**src/rtl/bpu_ras_if.sv**
```systemverilog
// Fetch/commit bus of the branch prediction unit: fetch PC, prediction results,
// flush and the commit-stage resolution fields.
interface bpu_ras_if #(
    parameter int XLEN = 64
);
    logic            flush_i;
    logic [XLEN-1:0] curr_pc_i;
    logic            pred_accept_i;
    logic            comm_res_valid_i;
    logic [XLEN-1:0] comm_res_pc_i;
    logic [XLEN-1:0] comm_res_target_i;
    logic            comm_res_taken_i;
    logic            comm_res_mispredict_i;
    logic [1:0]      comm_res_type_i;
    logic [XLEN-1:0] pred_pc_o;
    logic            pred_taken_o;
    logic [XLEN-1:0] pred_target_o;
    logic [1:0]      pred_type_o;

    modport master (
        output flush_i, curr_pc_i, pred_accept_i,
        output comm_res_valid_i, comm_res_pc_i, comm_res_target_i,
        output comm_res_taken_i, comm_res_mispredict_i, comm_res_type_i,
        input  pred_pc_o, pred_taken_o, pred_target_o, pred_type_o
    );

    modport slave (
        input  flush_i, curr_pc_i, pred_accept_i,
        input  comm_res_valid_i, comm_res_pc_i, comm_res_target_i,
        input  comm_res_taken_i, comm_res_mispredict_i, comm_res_type_i,
        output pred_pc_o, pred_taken_o, pred_target_o, pred_type_o
    );
endinterface

```
**src/rtl/bpu_ras.sv**
```systemverilog
// Branch prediction unit: gshare PHT, tagged direct-mapped BTB with branch type and,
// when BPU_RAS_EN is defined, a speculative return address stack with a committed shadow.
module bpu_ras #(
    parameter int XLEN      = 64,
    parameter int HLEN      = 4,
    parameter int BTB_BITS  = 4,
    parameter int RAS_DEPTH = 4
) (
    input  logic     clk_i,
    input  logic     rst_i,
    bpu_ras_if.slave bus
);
    localparam int PHT_N = 1 << HLEN;
    localparam int BTB_N = 1 << BTB_BITS;
    localparam int TAG_W = XLEN - BTB_BITS - 2;
    localparam int TGT_W = XLEN - 2;

    localparam logic [1:0] T_COND = 2'b00;
    localparam logic [1:0] T_CALL = 2'b10;
    localparam logic [1:0] T_RET  = 2'b11;

    function automatic logic [1:0] sat_cnt(input logic [1:0] c, input logic up);
        logic [1:0] r;
        r = c;
        if (up && c != 2'b11)
            r = c + 2'b01;
        else if (!up && c != 2'b00)
            r = c - 2'b01;
        return r;
    endfunction

    logic [PHT_N-1:0][1:0]       pht_q, pht_d;
    logic [HLEN-1:0]             ghr_q, ghr_d;
    logic [BTB_N-1:0]            btb_vld_q, btb_vld_d;
    logic [BTB_N-1:0][TAG_W-1:0] btb_tag_q, btb_tag_d;
    logic [BTB_N-1:0][TGT_W-1:0] btb_tgt_q, btb_tgt_d;
    logic [BTB_N-1:0][1:0]       btb_typ_q, btb_typ_d;

    logic [BTB_BITS-1:0] lk_idx;
    logic [TAG_W-1:0]    lk_tag;
    logic [HLEN-1:0]     lk_pht_idx;
    logic                lk_hit;
    logic [1:0]          lk_typ;

    logic [BTB_BITS-1:0] cm_idx;
    logic [HLEN-1:0]     cm_pht_idx;

    // Lookup always reads registered state, so a same-cycle commit write is seen next cycle.
    always_comb begin
        lk_idx     = bus.curr_pc_i[BTB_BITS+1:2];
        lk_tag     = bus.curr_pc_i[XLEN-1:BTB_BITS+2];
        lk_pht_idx = bus.curr_pc_i[HLEN+1:2] ^ ghr_q;
        lk_hit     = btb_vld_q[lk_idx] && (btb_tag_q[lk_idx] == lk_tag);
        lk_typ     = btb_typ_q[lk_idx];
    end

    always_comb begin
        pht_d      = pht_q;
        ghr_d      = ghr_q;
        btb_vld_d  = btb_vld_q;
        btb_tag_d  = btb_tag_q;
        btb_tgt_d  = btb_tgt_q;
        btb_typ_d  = btb_typ_q;
        cm_idx     = bus.comm_res_pc_i[BTB_BITS+1:2];
        cm_pht_idx = bus.comm_res_pc_i[HLEN+1:2] ^ ghr_q;
        if (bus.comm_res_valid_i) begin
            if (bus.comm_res_type_i == T_COND) begin
                pht_d[cm_pht_idx] = sat_cnt(pht_q[cm_pht_idx], bus.comm_res_taken_i);
                ghr_d             = {ghr_q[HLEN-2:0], bus.comm_res_taken_i};
            end
            if (bus.comm_res_mispredict_i) begin
                if (bus.comm_res_taken_i) begin
                    btb_vld_d[cm_idx] = 1'b1;
                    btb_tag_d[cm_idx] = bus.comm_res_pc_i[XLEN-1:BTB_BITS+2];
                    btb_tgt_d[cm_idx] = bus.comm_res_target_i[XLEN-1:2];
                    btb_typ_d[cm_idx] = bus.comm_res_type_i;
                end else begin
                    btb_vld_d[cm_idx] = 1'b0;
                end
            end
        end
    end

    // Targets are cleared on reset so a miss right after reset predicts address 0.
    always_ff @(posedge clk_i) begin
        if (rst_i) begin
            pht_q     <= {PHT_N{2'b01}};
            ghr_q     <= '0;
            btb_vld_q <= '0;
            btb_tgt_q <= '0;
        end else begin
            pht_q     <= pht_d;
            ghr_q     <= ghr_d;
            btb_vld_q <= btb_vld_d;
            btb_tgt_q <= btb_tgt_d;
        end
    end

    always_ff @(posedge clk_i) begin
        btb_tag_q <= btb_tag_d;
        btb_typ_q <= btb_typ_d;
    end

`ifdef BPU_RAS_EN
    localparam int PW = $clog2(RAS_DEPTH);
    localparam int CW = PW + 1;
    localparam logic [CW-1:0] RAS_FULL = CW'(RAS_DEPTH);

    // ptr addresses the next free slot; the top of stack sits at ptr-1 (circular).
    typedef struct packed {
        logic [RAS_DEPTH-1:0][XLEN-1:0] ent;
        logic [PW-1:0]                  ptr;
        logic [CW-1:0]                  cnt;
    } ras_t;

    function automatic ras_t ras_push(input ras_t r, input logic [XLEN-1:0] v);
        ras_t n;
        n            = r;
        n.ent[r.ptr] = v;
        n.ptr        = r.ptr + PW'(1);
        if (r.cnt != RAS_FULL)
            n.cnt = r.cnt + CW'(1);
        return n;
    endfunction

    function automatic ras_t ras_pop(input ras_t r);
        ras_t n;
        n = r;
        if (r.cnt != '0) begin
            n.ptr = r.ptr - PW'(1);
            n.cnt = r.cnt - CW'(1);
        end
        return n;
    endfunction

    ras_t            com_q, com_d;
    ras_t            spec_q, spec_d;
    logic            ras_top_vld;
    logic [XLEN-1:0] ras_top;

    // The committed copy updates first so a flush in the same cycle picks up its result.
    always_comb begin
        com_d = com_q;
        if (bus.comm_res_valid_i) begin
            if (bus.comm_res_type_i == T_CALL)
                com_d = ras_push(com_q, bus.comm_res_pc_i + XLEN'(4));
            else if (bus.comm_res_type_i == T_RET)
                com_d = ras_pop(com_q);
        end
        spec_d = spec_q;
        if (bus.flush_i) begin
            spec_d = com_d;
        end else if (bus.pred_accept_i && lk_hit) begin
            if (lk_typ == T_CALL)
                spec_d = ras_push(spec_q, bus.curr_pc_i + XLEN'(4));
            else if (lk_typ == T_RET)
                spec_d = ras_pop(spec_q);
        end
    end

    always_ff @(posedge clk_i) begin
        if (rst_i) begin
            com_q.ptr  <= '0;
            com_q.cnt  <= '0;
            spec_q.ptr <= '0;
            spec_q.cnt <= '0;
        end else begin
            com_q  <= com_d;
            spec_q <= spec_d;
        end
    end

    always_comb begin
        ras_top_vld = (spec_q.cnt != '0);
        ras_top     = spec_q.ent[spec_q.ptr - PW'(1)];
    end
`endif

    always_comb begin
        bus.pred_pc_o     = bus.curr_pc_i;
        bus.pred_type_o   = lk_hit ? lk_typ : 2'b00;
        bus.pred_taken_o  = lk_hit && ((lk_typ == T_COND) ? pht_q[lk_pht_idx][1] : 1'b1);
        bus.pred_target_o = {btb_tgt_q[lk_idx], 2'b00};
`ifdef BPU_RAS_EN
        if (lk_hit && lk_typ == T_RET && ras_top_vld)
            bus.pred_target_o = ras_top & ~XLEN'(3);
`endif
    end

    // Byte-offset bits never select anything; flush/accept only matter with the stack present.
    logic unused_ok;
    assign unused_ok = ^{bus.curr_pc_i[1:0], bus.comm_res_pc_i[1:0], bus.comm_res_target_i[1:0],
                         bus.flush_i, bus.pred_accept_i};

endmodule
```
**src/flat_wrapper.sv**
```systemverilog
// flat-port wrapper written by rule: the top's interface ports become plain ports
module bpu_ras_flat 
#(
    parameter int XLEN      = 64,
    parameter int HLEN      = 4,
    parameter int BTB_BITS  = 4,
    parameter int RAS_DEPTH = 4
)
  (clk_i, rst_i, bus_flush_i, bus_curr_pc_i, bus_pred_accept_i, bus_comm_res_valid_i, bus_comm_res_pc_i, bus_comm_res_target_i, bus_comm_res_taken_i, bus_comm_res_mispredict_i, bus_comm_res_type_i, bus_pred_pc_o, bus_pred_taken_o, bus_pred_target_o, bus_pred_type_o);
  bpu_ras_if #(.XLEN(XLEN)) bus_i ();
  input  logic clk_i;
  input  logic rst_i;
  input wire logic [$bits(bus_i.flush_i)-1:0] bus_flush_i;
  input wire logic [$bits(bus_i.curr_pc_i)-1:0] bus_curr_pc_i;
  input wire logic [$bits(bus_i.pred_accept_i)-1:0] bus_pred_accept_i;
  input wire logic [$bits(bus_i.comm_res_valid_i)-1:0] bus_comm_res_valid_i;
  input wire logic [$bits(bus_i.comm_res_pc_i)-1:0] bus_comm_res_pc_i;
  input wire logic [$bits(bus_i.comm_res_target_i)-1:0] bus_comm_res_target_i;
  input wire logic [$bits(bus_i.comm_res_taken_i)-1:0] bus_comm_res_taken_i;
  input wire logic [$bits(bus_i.comm_res_mispredict_i)-1:0] bus_comm_res_mispredict_i;
  input wire logic [$bits(bus_i.comm_res_type_i)-1:0] bus_comm_res_type_i;
  output wire logic [$bits(bus_i.pred_pc_o)-1:0] bus_pred_pc_o;
  output wire logic [$bits(bus_i.pred_taken_o)-1:0] bus_pred_taken_o;
  output wire logic [$bits(bus_i.pred_target_o)-1:0] bus_pred_target_o;
  output wire logic [$bits(bus_i.pred_type_o)-1:0] bus_pred_type_o;
  assign bus_i.flush_i = bus_flush_i;
  assign bus_i.curr_pc_i = bus_curr_pc_i;
  assign bus_i.pred_accept_i = bus_pred_accept_i;
  assign bus_i.comm_res_valid_i = bus_comm_res_valid_i;
  assign bus_i.comm_res_pc_i = bus_comm_res_pc_i;
  assign bus_i.comm_res_target_i = bus_comm_res_target_i;
  assign bus_i.comm_res_taken_i = bus_comm_res_taken_i;
  assign bus_i.comm_res_mispredict_i = bus_comm_res_mispredict_i;
  assign bus_i.comm_res_type_i = bus_comm_res_type_i;
  assign bus_pred_pc_o = bus_i.pred_pc_o;
  assign bus_pred_taken_o = bus_i.pred_taken_o;
  assign bus_pred_target_o = bus_i.pred_target_o;
  assign bus_pred_type_o = bus_i.pred_type_o;
  bpu_ras #(.XLEN(XLEN), .HLEN(HLEN), .BTB_BITS(BTB_BITS), .RAS_DEPTH(RAS_DEPTH)) u_core (.clk_i(clk_i), .rst_i(rst_i), .bus(bus_i));
endmodule
```
**config.mk**
```make
export PLATFORM = ihp-sg13g2
export DESIGN_NAME = bpu_ras_flat
export DESIGN_NICKNAME = d
export VERILOG_FILES = /design/src/rtl/bpu_ras_if.sv /design/src/rtl/bpu_ras.sv /design/src/flat_wrapper.sv
export SDC_FILE = /design/constraint.sdc
export NUM_CORES = 2
export LEC_CHECK = 0
export BUFFER_PORTS_ARGS = -buffer_cell sg13g2_buf_4
export CAP_MARGIN = 20
export CORE_MARGIN = 20
export CORE_UTILIZATION = 55
export CTS_CLUSTER_SIZE = 5
export DETAILED_ROUTE_END_ITERATION = 8
export PLACE_DENSITY = 0.77
export SLEW_MARGIN = 20
export SYNTH_ARGS = -nofsm -noshare
export SYNTH_HDL_FRONTEND = slang
export SYNTH_SLANG_ARGS = --single-unit
export TNS_END_PERCENT = 30
```
**constraint.sdc**
```tcl
create_clock -name clk_i -period 3.9 [get_ports clk_i]
set_clock_uncertainty 0.1 [all_clocks]
set_input_delay 0.78 -clock clk_i [delete_from_list [all_inputs] [get_ports clk_i]]
set_output_delay 0.78 -clock clk_i [all_outputs]
set_load 0.03 [all_outputs]
```
==> flow_summary.toml <==
[layout]
drive_above_1_share = 0.0995
nNetsFinal = 11581
postLayoutCoreUtil = 0.689
fin_area_um2 = 223000
area_growth_pct = 24.5
diodes = 0
stdcell_count = 11426

[global_routing]
grt_pass1_wl_um = 609000
grt_max_degree = 17
gr-total-overflow = 0
gr-usage-all-layers = 0.140
grt_pass1_vias = 73880
antenna_found_initial = 2

[critical_path]
cp.required_ns = 3.02
reg2regPathDepth = 10
timing.rr.start = "u_core.ghr_q[0]$_SDFFE_PP0P_"
cp.arrival_ns = 2.91
cp_max_fo = 8
end_kind = "output port"
worstSetupStartpoint = "bus_curr_pc_i[4]"
critPathKind = "in2out"
worst_setup_path_start_kind = "input pin"

[place]
placed_cell_area_um2 = 199000
pre_cts_ws_ns = -0.0740
post-dp-hpwl_um = 305000
gp_congestion = 0.492
placed_cells = 10894
numPortBuffers = 319

[cts]
cts_buffers = 482
hold_buffers = 0
cts_tree = "built"
clk_path_buf_depth = 4
clkLatencyLatePin_ns = 0.47
htreeDepth = 6
cts.sinks = 2004
path_clk_slew_ns = 0.02
root_buffer = "buf_16"

[synthesis]
synth.ff_latch_count = 2004
yosysTopAreaCell = "dfrbpq_1"
synth_cell_type_count = 42
ys_warn_count = 1
yosysMostFrequentCell = "nand2_1"
synth_area_leaders = "dfrbpq_1 (55%), mux4_1 (11%), mux2_1 (11%)"
synth-main-ff-cell = "dfrbpq_1"
synthTopCellsByCount = "nand2_1 (2020), dfrbpq_1 (2004), mux2_1 (1113)"
yosysSeqAreaShare = 0.548
syn-mean-instance-area_um2 = 21.6
syn_inst = 8295
synth_top_cell_area_share = 0.548
netlist_area_um2 = 179000

[sta]
slew_violations = 0
min_period_over_period = 0.972
fin_crit_ns = 3.79
drv_fanout = 1
hold_violations = 0
rsz0062_at_grt = "no"
slew_headroom = 0.630
tns_ns = 0
setup_ws_ns = 0.109
tightest_slew_ns = 0.927
clock.fmax_mhz = 264
setup_viol = 0

[drt]
antenna_left = 0
routedWlPerCell_um = 36.4
routed-wl-metal3_um = 183000
first_pass_iters = 5
vias_per_cell = 6.36
metal2_length_um = 214000
drc_errors = 0
vias = 72688
drt-total-wl_um = 416000
routed-wl-metal4_um = 18300
drt_iter0_drc = 4861

[status]
violations = "max-fanout violations"
status = "finished with violations"

[min_path]
min_path_type = "reg2reg"
hp-start = "u_core.btb_tgt_q[917]$_SDFFE_PP0P_"
min_delay_path_depth = 2

[floorplanning]
rows = 150
die_x_um = 611
io_pins = 332
dieHeight_um = 611
start_util = 0.554
tap_cells = 0
coreArea_um2 = 323000
die_area_um2 = 373000

[power]
powerDensity_nw_per_um2 = 275
ir_worst_vdd_mv = 14.1
leakagePower_nw = 8080

[run]
drv_cap = 0
==> sequential cells by signal (all words and copies together) (netlist names) <==
register and cells:
u_core.btb_tgt_q 992, u_core.btb_tag_q 928, u_core.btb_vld_q 16, u_core.pht_q 32, u_core.ghr_q 4, u_core.btb_typ_q 32
==> report_power, final <==
group	internal, mW	total [mW]	switching [mW]
combinational	1.92	3.57	1.65
sequential	29.6	30.1	0.498
clock	19.6	27.5	7.88
total	51.2	61.2	10.0
==> metal layers <==
| layer | part of all wire | up-vias | GRT usage |
|---|---|---|---|
| Metal5 | 0.0025 | - | 0.000731 |
| Metal4 | 0.044 | 61 | 0.00438 |
| Metal1 | - | 35122 | - |
| Metal2 | 0.51 | 34903 | 0.342 |
| Metal3 | 0.44 | 2602 | 0.224 |
==> timing repair <==
action	in CTS	in global routing
setup endpoints to repair	6	23
pin swaps	0	16
gates resized for setup	2	33
setup buffers	0	2
==> path summary, 6_finish.rpt <==
path | to | slack (ns)
worst max-delay path | bus_pred_taken_o | 0.11
worst min-delay path | u_core.btb_tgt_q[917]$_SDFFE_PP0P_ | 0.20
worst max register to register | u_core.pht_q[27]$_SDFFE_PP0P_ | 1.37
worst min register to register | u_core.btb_tgt_q[917]$_SDFFE_PP0P_ | 0.20
==> cell type report <==
class / instances / area, µm²
sequential: 2004 / 98200
inverter: 25 / 163
clock buffer: 529 / 24000
fill: 13246 / 100000
timing repair buffer: 1605 / 15800
multi-input combinational: 5256 / 70300
tie: 2006 / 14600
clock inverter: 1 / 5.44
==> cells by family (layout without fill, tap and decap cells) <==
group / after synthesis / in the layout / synth area share
other: 2 / 2006 / 0.0000811
muxes: 1648 / 1648 / 0.227
DFF: 2004 / 2004 / 0.548
AOI/OAI and AO/OA: 1177 / 1177 / 0.0605
xor gates and xnor gates: 75 / 75 / 0.00608
buffers and inverters: 1033 / 2160 / 0.0591
and+or+nand+nor: 2356 / 2356 / 0.0992
==> cells in the final DEF (no fill, tap or decap), types with 33 or more instances in the layout <==
| master | synthesis | routed |
|---|---|---|
| a21oi_1 | 1074 | 1074 |
| buf_1 | 569 | 1019 |
| buf_16 | 30 | 537 |
| buf_2 | 271 | 159 |
| buf_4 | 85 | 365 |
| buf_8 | 53 | 54 |
| dfrbpq_1 | 2004 | 2004 |
| mux2_1 | 1113 | 1112 |
| mux4_1 | 535 | 535 |
| nand2_1 | 2020 | 2020 |
| nand2b_1 | 42 | 42 |
| nand3_1 | 33 | 33 |
| nor2_1 | 100 | 100 |
| nor2b_1 | 34 | 34 |
| nor3_1 | 34 | 34 |
| o21ai_1 | 61 | 61 |
| tiehi | 1 | 2004 |
| xnor2_1 | 38 | 38 |
| xor2_1 | 37 | 37 |
==> metrics by stage <==
| step | power (mW) | hold slack, ns |
|---|---|---|
| global placement | 33.6 | 0.184 |
| global route | 62.2 | 0.204 |
| detailed placement | 33.7 | 0.189 |
| floorplan | 32.8 | 0.177 |
| finish | 61.2 | 0.195 |
| CTS | 61.0 | 0.196 |
==> worst max-delay path, stage by stage <==
cell,delay (ns)
buf_8,0.09
buf_8,0.11
buf_2,0.15
buf_4,0.17
buf_1,0.14
mux2_1,0.20
o21ai_1,0.11
a21o_1,0.10
o21ai_1,0.06
mux2_1,0.18
nor4_2,0.26
nand3_1,0.17
nor4_2,0.11
buf_2,0.14
buf_4,0.13
(Power assumes the default switching activity.)
